`config.mk`:
```
export PLATFORM = ihp-sg13g2
export DESIGN_NAME = spram_fifo_sched
export DESIGN_NICKNAME = d
export VERILOG_FILES = /design/src/rtl/spram_fifo_sched_pkg.sv /design/src/rtl/spram_fifo_sched.sv
export SDC_FILE = /design/constraint.sdc
export NUM_CORES = 1
export LEC_CHECK = 0
export ABC_AREA = 1
export BUFFER_PORTS_ARGS = -buffer_cell sg13g2_buf_2
export CAP_MARGIN = 5
export CORE_MARGIN = 20
export CORE_UTILIZATION = 55
export DETAILED_ROUTE_END_ITERATION = 8
export GPL_TIMING_DRIVEN = 0
export HOLD_SLACK_MARGIN = 0.1
export MAX_ROUTING_LAYER = Metal4
export PLACE_DENSITY = 0.83
export SYNTH_ARGS = -nofsm -noshare
export SYNTH_HDL_FRONTEND = slang
export SYNTH_SLANG_ARGS = --single-unit
```
`constraint.sdc`:
```
create_clock -name clk -period 4.7 [get_ports clk]
set_input_delay 0.47 -clock clk [delete_from_list [all_inputs] [get_ports clk]]
set_output_delay 0.47 -clock clk [all_outputs]
set_load 0.02 [all_outputs]
```
`src/rtl/spram_fifo_sched_pkg.sv`:
```
// Shared types and constants for the SPRAM FIFO scheduler: FSM states,
// SPRAM word width and write-mask values.
package spram_fifo_sched_pkg;

    typedef enum logic {
        ST_IDLE    = 1'b0,
        ST_RD_WAIT = 1'b1
    } sched_state_t;

    localparam int         RAM_DATA_W   = 16;
    localparam logic [3:0] RAM_MASK_ALL = 4'b1111;

    // One byte per SPRAM word, stored in the low byte.
    function automatic logic [RAM_DATA_W-1:0] ram_word(input logic [7:0] b);
        return {8'h00, b};
    endfunction

endpackage

```
`src/rtl/spram_fifo_sched.sv`:
```
// Shares one single-port SPRAM between a byte writer and a byte reader.
// Writes always win; reads prefetch into a one-byte output register.
module spram_fifo_sched
    import spram_fifo_sched_pkg::*;
#(
    parameter int ADDR_W = 14
) (
    input  logic                  clk,
    input  logic                  reset_n,
    input  logic [7:0]            wr_data,
    input  logic                  wr_strobe,
    output logic [7:0]            rd_data,
    output logic                  rd_valid,
    input  logic                  rd_ack,
    output logic [ADDR_W-1:0]     ram_addr,
    output logic [RAM_DATA_W-1:0] ram_wdata,
    output logic                  ram_wren,
    output logic [3:0]            ram_maskwren,
    input  logic [RAM_DATA_W-1:0] ram_rdata,
    output logic [ADDR_W:0]       level,
    output logic                  full,
    output logic                  overflow,
    output sched_state_t          dbg_state
);

    localparam logic [ADDR_W:0] LVL_FULL = {1'b1, {ADDR_W{1'b0}}};
    localparam logic [ADDR_W:0] LVL_ONE  = {{ADDR_W{1'b0}}, 1'b1};

    logic [ADDR_W-1:0] r_wr_ptr;
    logic [ADDR_W-1:0] r_rd_ptr;
    logic [ADDR_W:0]   r_level;
    logic              r_pend_v;
    logic [7:0]        r_pend;
    logic              r_rd_valid;
    logic [7:0]        r_rd_data;
    logic              r_overflow;
    sched_state_t      r_state;

    logic w_full;
    logic w_wr_accept;
    logic w_rd_issue;
    logic w_unused_hi;

    assign w_full      = (r_level == LVL_FULL);
    assign w_wr_accept = wr_strobe && !w_full;
    // With pend empty, level counts only committed RAM words.
    assign w_rd_issue  = (r_state == ST_IDLE) && !r_pend_v && !wr_strobe &&
                         (r_level != '0) && (!r_rd_valid || rd_ack);
    assign w_unused_hi = ^ram_rdata[15:8];

    always_ff @(posedge clk or negedge reset_n) begin
        if (!reset_n) begin
            r_wr_ptr   <= '0;
            r_rd_ptr   <= '0;
            r_level    <= '0;
            r_pend_v   <= 1'b0;
            r_pend     <= 8'h00;
            r_rd_valid <= 1'b0;
            r_rd_data  <= 8'h00;
            r_overflow <= 1'b0;
            r_state    <= ST_IDLE;
        end else begin
            if (w_wr_accept) begin
                r_pend   <= wr_data;
                r_pend_v <= 1'b1;
            end else if (r_pend_v) begin
                r_pend_v <= 1'b0;
            end

            if (r_pend_v) begin
                r_wr_ptr <= r_wr_ptr + 1'b1;
            end

            if (wr_strobe && w_full) begin
                r_overflow <= 1'b1;
            end

            if (w_rd_issue) begin
                r_rd_ptr <= r_rd_ptr + 1'b1;
            end

            // Issue requires !wr_strobe, so both terms never fire together.
            if (w_wr_accept) begin
                r_level <= r_level + LVL_ONE;
            end else if (w_rd_issue) begin
                r_level <= r_level - LVL_ONE;
            end

            case (r_state)
                ST_IDLE: begin
                    if (w_rd_issue) begin
                        r_state <= ST_RD_WAIT;
                    end else if (rd_ack && r_rd_valid) begin
                        r_rd_valid <= 1'b0;
                    end
                end
                ST_RD_WAIT: begin
                    r_rd_data  <= ram_rdata[7:0];
                    r_rd_valid <= 1'b1;
                    r_state    <= ST_IDLE;
                end
                default: r_state <= ST_IDLE;
            endcase
        end
    end

    assign ram_wren     = r_pend_v;
    assign ram_addr     = r_pend_v ? r_wr_ptr : r_rd_ptr;
    assign ram_wdata    = ram_word(r_pend);
    assign ram_maskwren = RAM_MASK_ALL;

    assign rd_data   = r_rd_data;
    assign rd_valid  = r_rd_valid;
    assign level     = r_level;
    assign full      = w_full;
    assign overflow  = r_overflow;
    assign dbg_state = r_state;

endmodule

```
==> flow_metrics.py, run 1 <==
metrics = {
    "status": {
        "status": "finished, violations left",
        "violations": "fanout limit",
    },
    "global_routing": {
        "grt_pass1_vias": 2713,
        "grt_antenna_before_repair": 0,
        "grt_first_pass_wirelength_um": 17000,
        "grt_overflow": 0,
        "grt_max_degree": 17,
        "grtUsageTotal_pct": 10.4,
    },
    "sta": {
        "fin_tns_setup_ps": 0,
        "finalCriticalPeriod_ps": 2340,
        "rsz0062_at_grt": "false",
        "relSlewSlack_pct": 90.6,
        "fmax_mhz": 428,
        "hold_viol": 0,
        "report.final.setup_viol": 0,
        "timing.final.ws_setup_ps": 2360,
        "finClkSkew_ps": 4.78,
        "worst_slew_pin_slew_ps": 235,
        "drv_slew": 0,
        "drv_fanout": 1,
        "fin_crit_sh_pct": 49.7,
    },
    "place": {
        "place_congestion": 0.626,
        "hpwl_um": 8780,
        "io_buffers": 69,
        "dpl_worst_slack_ps": 2280,
    },
    "final_layout": {
        "final_core_util_pct": 70.3,
        "diodes": 0,
        "area_growth_pct": 21.2,
        "drive_gt1_share_pct": 22.8,
        "nets": 499,
    },
    "min_path": {
        "hold_path.class": "reg -> reg",
        "hold_end": "r_rd_ptr[5]$_DFFE_PN0P_",
        "hold_depth": 1,
        "hold_path_startpoint": "r_rd_ptr[5]$_DFFE_PN0P_",
    },
    "routing": {
        "dr.pass1.iters": 4,
        "drtAntennaViolNets": 0,
        "drc": 0,
        "routed_wl_um": 10900,
        "viasPerCell": 5.49,
        "wl_per_cell_um": 23.2,
        "initialDrtViolationCount": 143,
        "dr_total_vias": 2578,
    },
    "worst_setup_path": {
        "rr_startpoint": "level[9]$_DFFE_PN0P_",
        "reg2reg_slack_ps": 2360,
        "worstSetupStartpoint": "level[9]$_DFFE_PN0P_",
        "crit_path_start_kind": "register",
        "cp.arrival_ps": 2540,
        "reg2reg_depth": 24,
        "crit_required_ps": 4910,
        "cp_max_fo": 8,
        "reg2reg_to": "level[13]$_DFFE_PN0P_",
        "path_class": "reg -> reg",
        "critPathCaptureType": "register",
    },
    "cts": {
        "clock_sinks": 63,
        "h-tree-depth": 4,
        "clk_pin_slew_ps": 30,
        "clockBufferDepth": 2,
        "cts-resized-gates": 0,
        "tritoncts": "done",
        "hold_buffers": 0,
        "post-cts-setup-buffer-count": 0,
        "cts_buffers": 17,
        "cts-root-buf": "buf_4",
        "clkLatencyLatePin_ps": 320,
    },
    "synth": {
        "netlist_instances": 353,
        "avgSynthCellArea_sq_um": 16.6,
        "synth.cell_area_sq_mm": 0.00586,
        "ys_ff_latch": 63,
        "synth_top_area_cell": "dfrbpq_1",
        "synth_comb_area_leader": "simple AND/OR/NAND/NOR gates",
        "synth.mux.area_fraction_pct": 5.58,
        "synth_compound_area_share_pct": 7.15,
        "yosys_warnings": 1,
        "synth.yosys.seq_area_share_pct": 52.7,
        "ys_top_cells_by_count": "dfrbpq_1 (63), inv_1 (43), nand2_1 (41)",
        "synth_xor_area_share_pct": 9.42,
        "ys_types": 26,
        "synth-simple-area-share_pct": 17.6,
        "ys_top_cells_by_area": "dfrbpq_1 (53%), xnor2_1 (7.9%), mux2_1 (5.6%)",
        "synth_top_area_share_pct": 52.7,
        "ys.flop_type": "dfrbpq_1",
        "synth.most_common_cell": "dfrbpq_1",
    },
    "floorplan": {
        "placeableCoreArea_sq_mm": 0.0101,
        "pin_count": 90,
        "die_w_um": 143,
        "taps": 0,
        "rows": 26,
        "start_util_pct": 58.0,
        "fp.dieH_um": 143,
        "fp.dieArea_sq_mm": 0.0205,
    },
    "power_and_ir_drop": {
        "peakVddDrop_mv": 2.62,
        "powerDensity_mw_per_mm2": 270,
        "power.leakage_uw": 0.234,
    },
    "flow_run": {
        "cap_violations": 0,
    },
}
==> per-layer routing <==
layer	vias to the layer above	routed length [um]	GRT usage, %
Metal1	1384	-	-
Metal5	-	0	-
Metal2	1129	5710	18.5
Metal4	0	362	0.161
Metal3	65	4850	12.0
==> cell type report <==
class | count | area (sq um)
sequential | 63 | 3090
clock inverter | 1 | 5.44
fill | 478 | 3000
timing repair buffer | 89 | 771
multi-input combinational | 223 | 2330
clock buffer | 17 | 392
buffer | 21 | 185
tie | 12 | 87.1
inverter | 44 | 241
==> state kept, by name (all words and copies together), names as in the netlist, 8 cells and up <==
register and cells:
rd_data 8, r_rd_ptr 14, r_pend 8, r_wr_ptr 14, level 15
==> how the worst max path moves through the flow <==
stage                               endpoint  cells past startpoint
floorplan           r_rd_ptr[13]$_DFFE_PN0P_                     13
global placement    r_rd_ptr[13]$_DFFE_PN0P_                     14
detailed placement     level[13]$_DFFE_PN0P_                     21
CTS                    level[13]$_DFFE_PN0P_                     24
global route           level[13]$_DFFE_PN0P_                     24
finish                 level[13]$_DFFE_PN0P_                     24
==> worst max-delay path, cell delays in order, from the launching register on <==
cell	delay [ps]
dfrbpq_1	250
nor2_2	70
nand3_1	60
nor2_2	40
nand2_2	50
nand2_2	140
inv_2	70
buf_8	80
buf_1	160
nor2_1	110
nor2_1	110
nand3_1	120
nand2_2	60
nand3_1	90
nand2_2	60
nand3_1	80
nand2_1	80
nand3_1	150
nand2_2	70
nand3_1	90
nand2_1	50
nand2b_1	60
nand2_1	60
nand2_1	60
nand2_1	40
==> metrics by stage <==
stage	total power, uW	hold WS (ps)	area, sq um	instances
2_1_floorplan	1340	260	5930	363
5_1_grt	2010	294	7100	470
4_1_cts	1930	282	7100	470
6_report	1920	279	7100	470
3_3_place_gp	1500	271	6560	432
3_5_place_dp	1520	274	6700	452
==> report_power, final <==
part           total (uW)  internal, uW  switching (uW)
logic                 508           211             297
clock network         399           256             143
registers            1010           920            89.6
total                1920          1390             530
==> logic make-up (layout without fill, tap and decap cells) <==
kind of cell              after synthesis  count (layout)
and+or+nand+nor                       122             122
muxes                                  18              18
DFF                                    63              63
buffers and inverters                  65             172
AOI/OAI and AO/OA                      45              45
xor gates and xnor gates               38              38
other                                   2              12
==> placed cells by master (no fill, tap or decap) <==
cell type  netlist  final
buf_2            0     69
dfrbpq_1        63     63
inv_1           43     44
nand2_1         41     41
buf_1           19     39
xnor2_1         32     32
o21ai_1         30     30
nor2_1          26     26
nand3_1         20     20
buf_8            2     18
mux2_1          18     18
nand2_2         11     11
a21oi_1         10     10
tielo            1      8
nor2_2           7      7
xor2_1           6      6
nor2b_1          4      4
a22oi_1          4      4
tiehi            1      4
nor3_1           3      3
nand2b_1         3      3
nand4_1          3      3
nand3b_1         2      2
inv_2            1      1
nor4_1           1      1
a21o_1           1      1
and2_1           1      1
buf_4            0      1
(Power assumes the default switching activity.)
==> inputs of run 2 (changes only) <==
CORE_UTILIZATION = 49   (was 55)
PLACE_DENSITY = 0.78   (was 0.83)
clock period = 1.98 ns   (was 4.7 ns; I/O delays follow)
==> run 2 against run 1 <==
Compared with the run above:
- core utilization is 2.8 points lower
- cell area is 9.7% higher
- worst setup slack worse by 2400 ps
- flip-flop and latch count stayed put
- global-route usage is 0.28 points higher
- the flow still finishes with violations (fanout limit)
- clock power is 140% higher
- first-iteration DRC count is 18% lower
- fmax is 18% higher
- final cell count is 11% higher
- clock skew is 2.0 ps lower
==> flow_metrics.py, run 2 (synthesis results as in run 1) <==
metrics = {
    "status": {
        "status": "finished, violations left",
        "violations": "fanout limit",
    },
    "routing": {
        "wl_per_cell_um": 23.7,
        "viasPerCell": 5.45,
        "drtAntennaViolNets": 0,
        "drc": 0,
        "metal2_length_um": 7000,
        "wl_metal3_um": 5080,
        "dr.pass1.iters": 4,
        "initialDrtViolationCount": 117,
        "dr_total_vias": 2839,
        "metal4_length_um": 280,
        "routed_wl_um": 12400,
    },
    "global_routing": {
        "grt_pass1_vias": 2873,
        "grt_first_pass_wirelength_um": 18900,
        "grt_antenna_before_repair": 0,
        "grt_max_degree": 17,
        "grt_overflow": 0,
        "grtUsageTotal_pct": 10.7,
    },
    "worst_setup_path": {
        "crit_required_ps": 2190,
        "slowest_delay_ps": 210,
        "crit_chain": "inv_1 > nand3_1 > nor2_2 > nand2_2 > buf_1 > buf_1 > nand3_1 > nand2_2 > nand3_1 > nand2_2 > nand3_1 > nand2_2 > nand3_1 > nand2_2 > nand3_1 > nand2_2 > nand3_1 > nand2_2 > nand2_2 > nand2_2 > nand2_2 > o21ai_1 > xnor2_1",
        "reg2reg_slack_ps": 1,
        "rr_startpoint": "level[11]$_DFFE_PN0P_",
        "slowest_stage": "dfrbpq_2",
        "reg2reg_depth": 23,
        "critPathCaptureType": "register",
        "reg2reg_to": "level[12]$_DFFE_PN0P_",
        "cp_max_fo": 5,
        "cp.arrival_ps": 2190,
        "path_class": "reg -> reg",
        "path_common_cell": "nand2_2",
        "crit_path_start_kind": "register",
    },
    "final_layout": {
        "largest_register_ffs": 15,
        "diodes": 0,
        "nets": 550,
        "fillers": 533,
        "area_growth_pct": 32.9,
        "final_core_util_pct": 67.5,
        "drive_gt1_share_pct": 28.4,
        "regArea_sq_mm": 0.00311,
        "layout_commonest_cell": "buf_2",
        "multi_input_area_sq_mm": 0.00240,
        "final_cell_mix": "buf_2 (72), buf_1 (66), dfrbpq_1 (49)",
    },
    "cts": {
        "h-tree-depth": 4,
        "clock_sinks": 63,
        "cts_buffers": 17,
        "clk_pin_slew_ps": 30,
        "clkLatencyLatePin_ps": 330,
        "cts-root-buf": "buf_4",
        "clockBufferDepth": 2,
        "tritoncts": "done",
    },
    "floorplan": {
        "placeableCoreArea_sq_mm": 0.0115,
        "rows": 28,
        "pin_count": 90,
        "fp.dieArea_sq_mm": 0.0223,
        "taps": 0,
        "start_util_pct": 50.8,
        "fp.dieH_um": 149,
        "die_w_um": 149,
    },
    "sta": {
        "hold_viol": 0,
        "worst_slew_pin_slew_ps": 241,
        "finClkSkew_ps": 2.73,
        "drv_slew": 0,
        "fmax_mhz": 505,
        "report.final.setup_viol": 0,
        "finalCriticalPeriod_ps": 1980,
        "fin_crit_sh_pct": 99.9,
        "drv_fanout": 1,
        "hold_ws_ps": 131,
        "rsz0062_at_grt": "true",
        "relSlewSlack_pct": 90.4,
    },
    "power_and_ir_drop": {
        "power.leakage_uw": 0.296,
        "powerDensity_mw_per_mm2": 614,
        "peakVddDrop_mv": 5.65,
    },
    "place": {
        "place_congestion": 0.625,
        "hpwl_um": 9010,
        "io_buffers": 69,
    },
    "flow_run": {
        "cap_violations": 0,
    },
    "min_path": {
        "hold_depth": 2,
        "hold_end": "overflow$_DFFE_PN0P_",
        "hold_path.class": "in -> reg",
        "hold_path_startpoint": "wr_strobe",
    },
}
-- run 2: cell count changes in the layout (fill, tap and decap cells not counted), moves of 9 or more --
cell           before  now
nor2_2              7   16
buf_1              39   66
dfrbpq_1           63   49
nor2_1             26   17
dlygate4sd3_1       0   17
dfrbpq_2            0   14
-- run 2: stage by stage --
stage	worst slack, ps	std cells	area, sq um	TNS [ps]	power [uW]
6_report	1.36	521	7780	0	4780
5_1_grt	-160	521	7780	-541	5010
4_1_cts	-1.23	504	7560	-1.23	4690
3_5_place_dp	-318	452	6700	-1670	3630
3_3_place_gp	-39.9	432	6560	-62.2	3550
2_1_floorplan	159	363	5930	0	3190
-- run 2: critical path, delay by kind of cell (launching register included) --
kind,cells,cell delay (ps)
simple gates,18,1280
buf+inv,3,210
flops,1,210
xor+xnor,1,110
compound gates,1,50
-- run 2: power breakdown --
group          internal (uW)  switching [uW]
combinational            611             832
sequential              2210             171
clock                    609             345
total                   3430            1350
-- run 2: timing repair --
action,in CTS,in global routing
setup buffers,17,17
hold endpoints to repair,17,0
hold buffers,17,0
gates resized for setup,20,23
pin swaps,5,8
setup endpoints to repair,10,15
-- run 2: cell type report --
| type | count | area share [%] |
|---|---|---|
| Timing Repair Buffer | 140 | 17.4 |
| Sequential cell | 63 | 40.0 |
| Inverter | 44 | 3.15 |
| Multi-Input combinational cell | 223 | 30.8 |
| Clock buffer | 17 | 5.03 |
| Tie cell | 12 | 1.12 |
| Clock inverter | 1 | 0.0699 |
| Buffer | 21 | 2.40 |
-- run 2: layer usage --
| metal | track usage, % | part of all wire [%] | vias up |
|---|---|---|---|
| Metal5 | - | 0 | - |
| Metal4 | 0 | 2.3 | 0 |
| Metal3 | 11.5 | 41 | 67 |
| Metal2 | 20.3 | 57 | 1267 |
| Metal1 | - | - | 1505 |
-- run 2: worst max-delay path by stage --
stage,from,end,slack [ps],depth (start not counted)
detailed placement,level[9]$_DFFE_PN0P_,level[12]$_DFFE_PN0P_,-320,23
finish,level[11]$_DFFE_PN0P_,level[12]$_DFFE_PN0P_,1,23
global placement,wr_strobe,r_rd_ptr[13]$_DFFE_PN0P_,-40,14
global route,level[5]$_DFFE_PN0P_,level[12]$_DFFE_PN0P_,-160,23
floorplan,level[0]$_DFFE_PN0P_,level[12]$_DFFE_PN0P_,160,22
CTS,level[12]$_DFFE_PN0P_,level[12]$_DFFE_PN0P_,-1,23
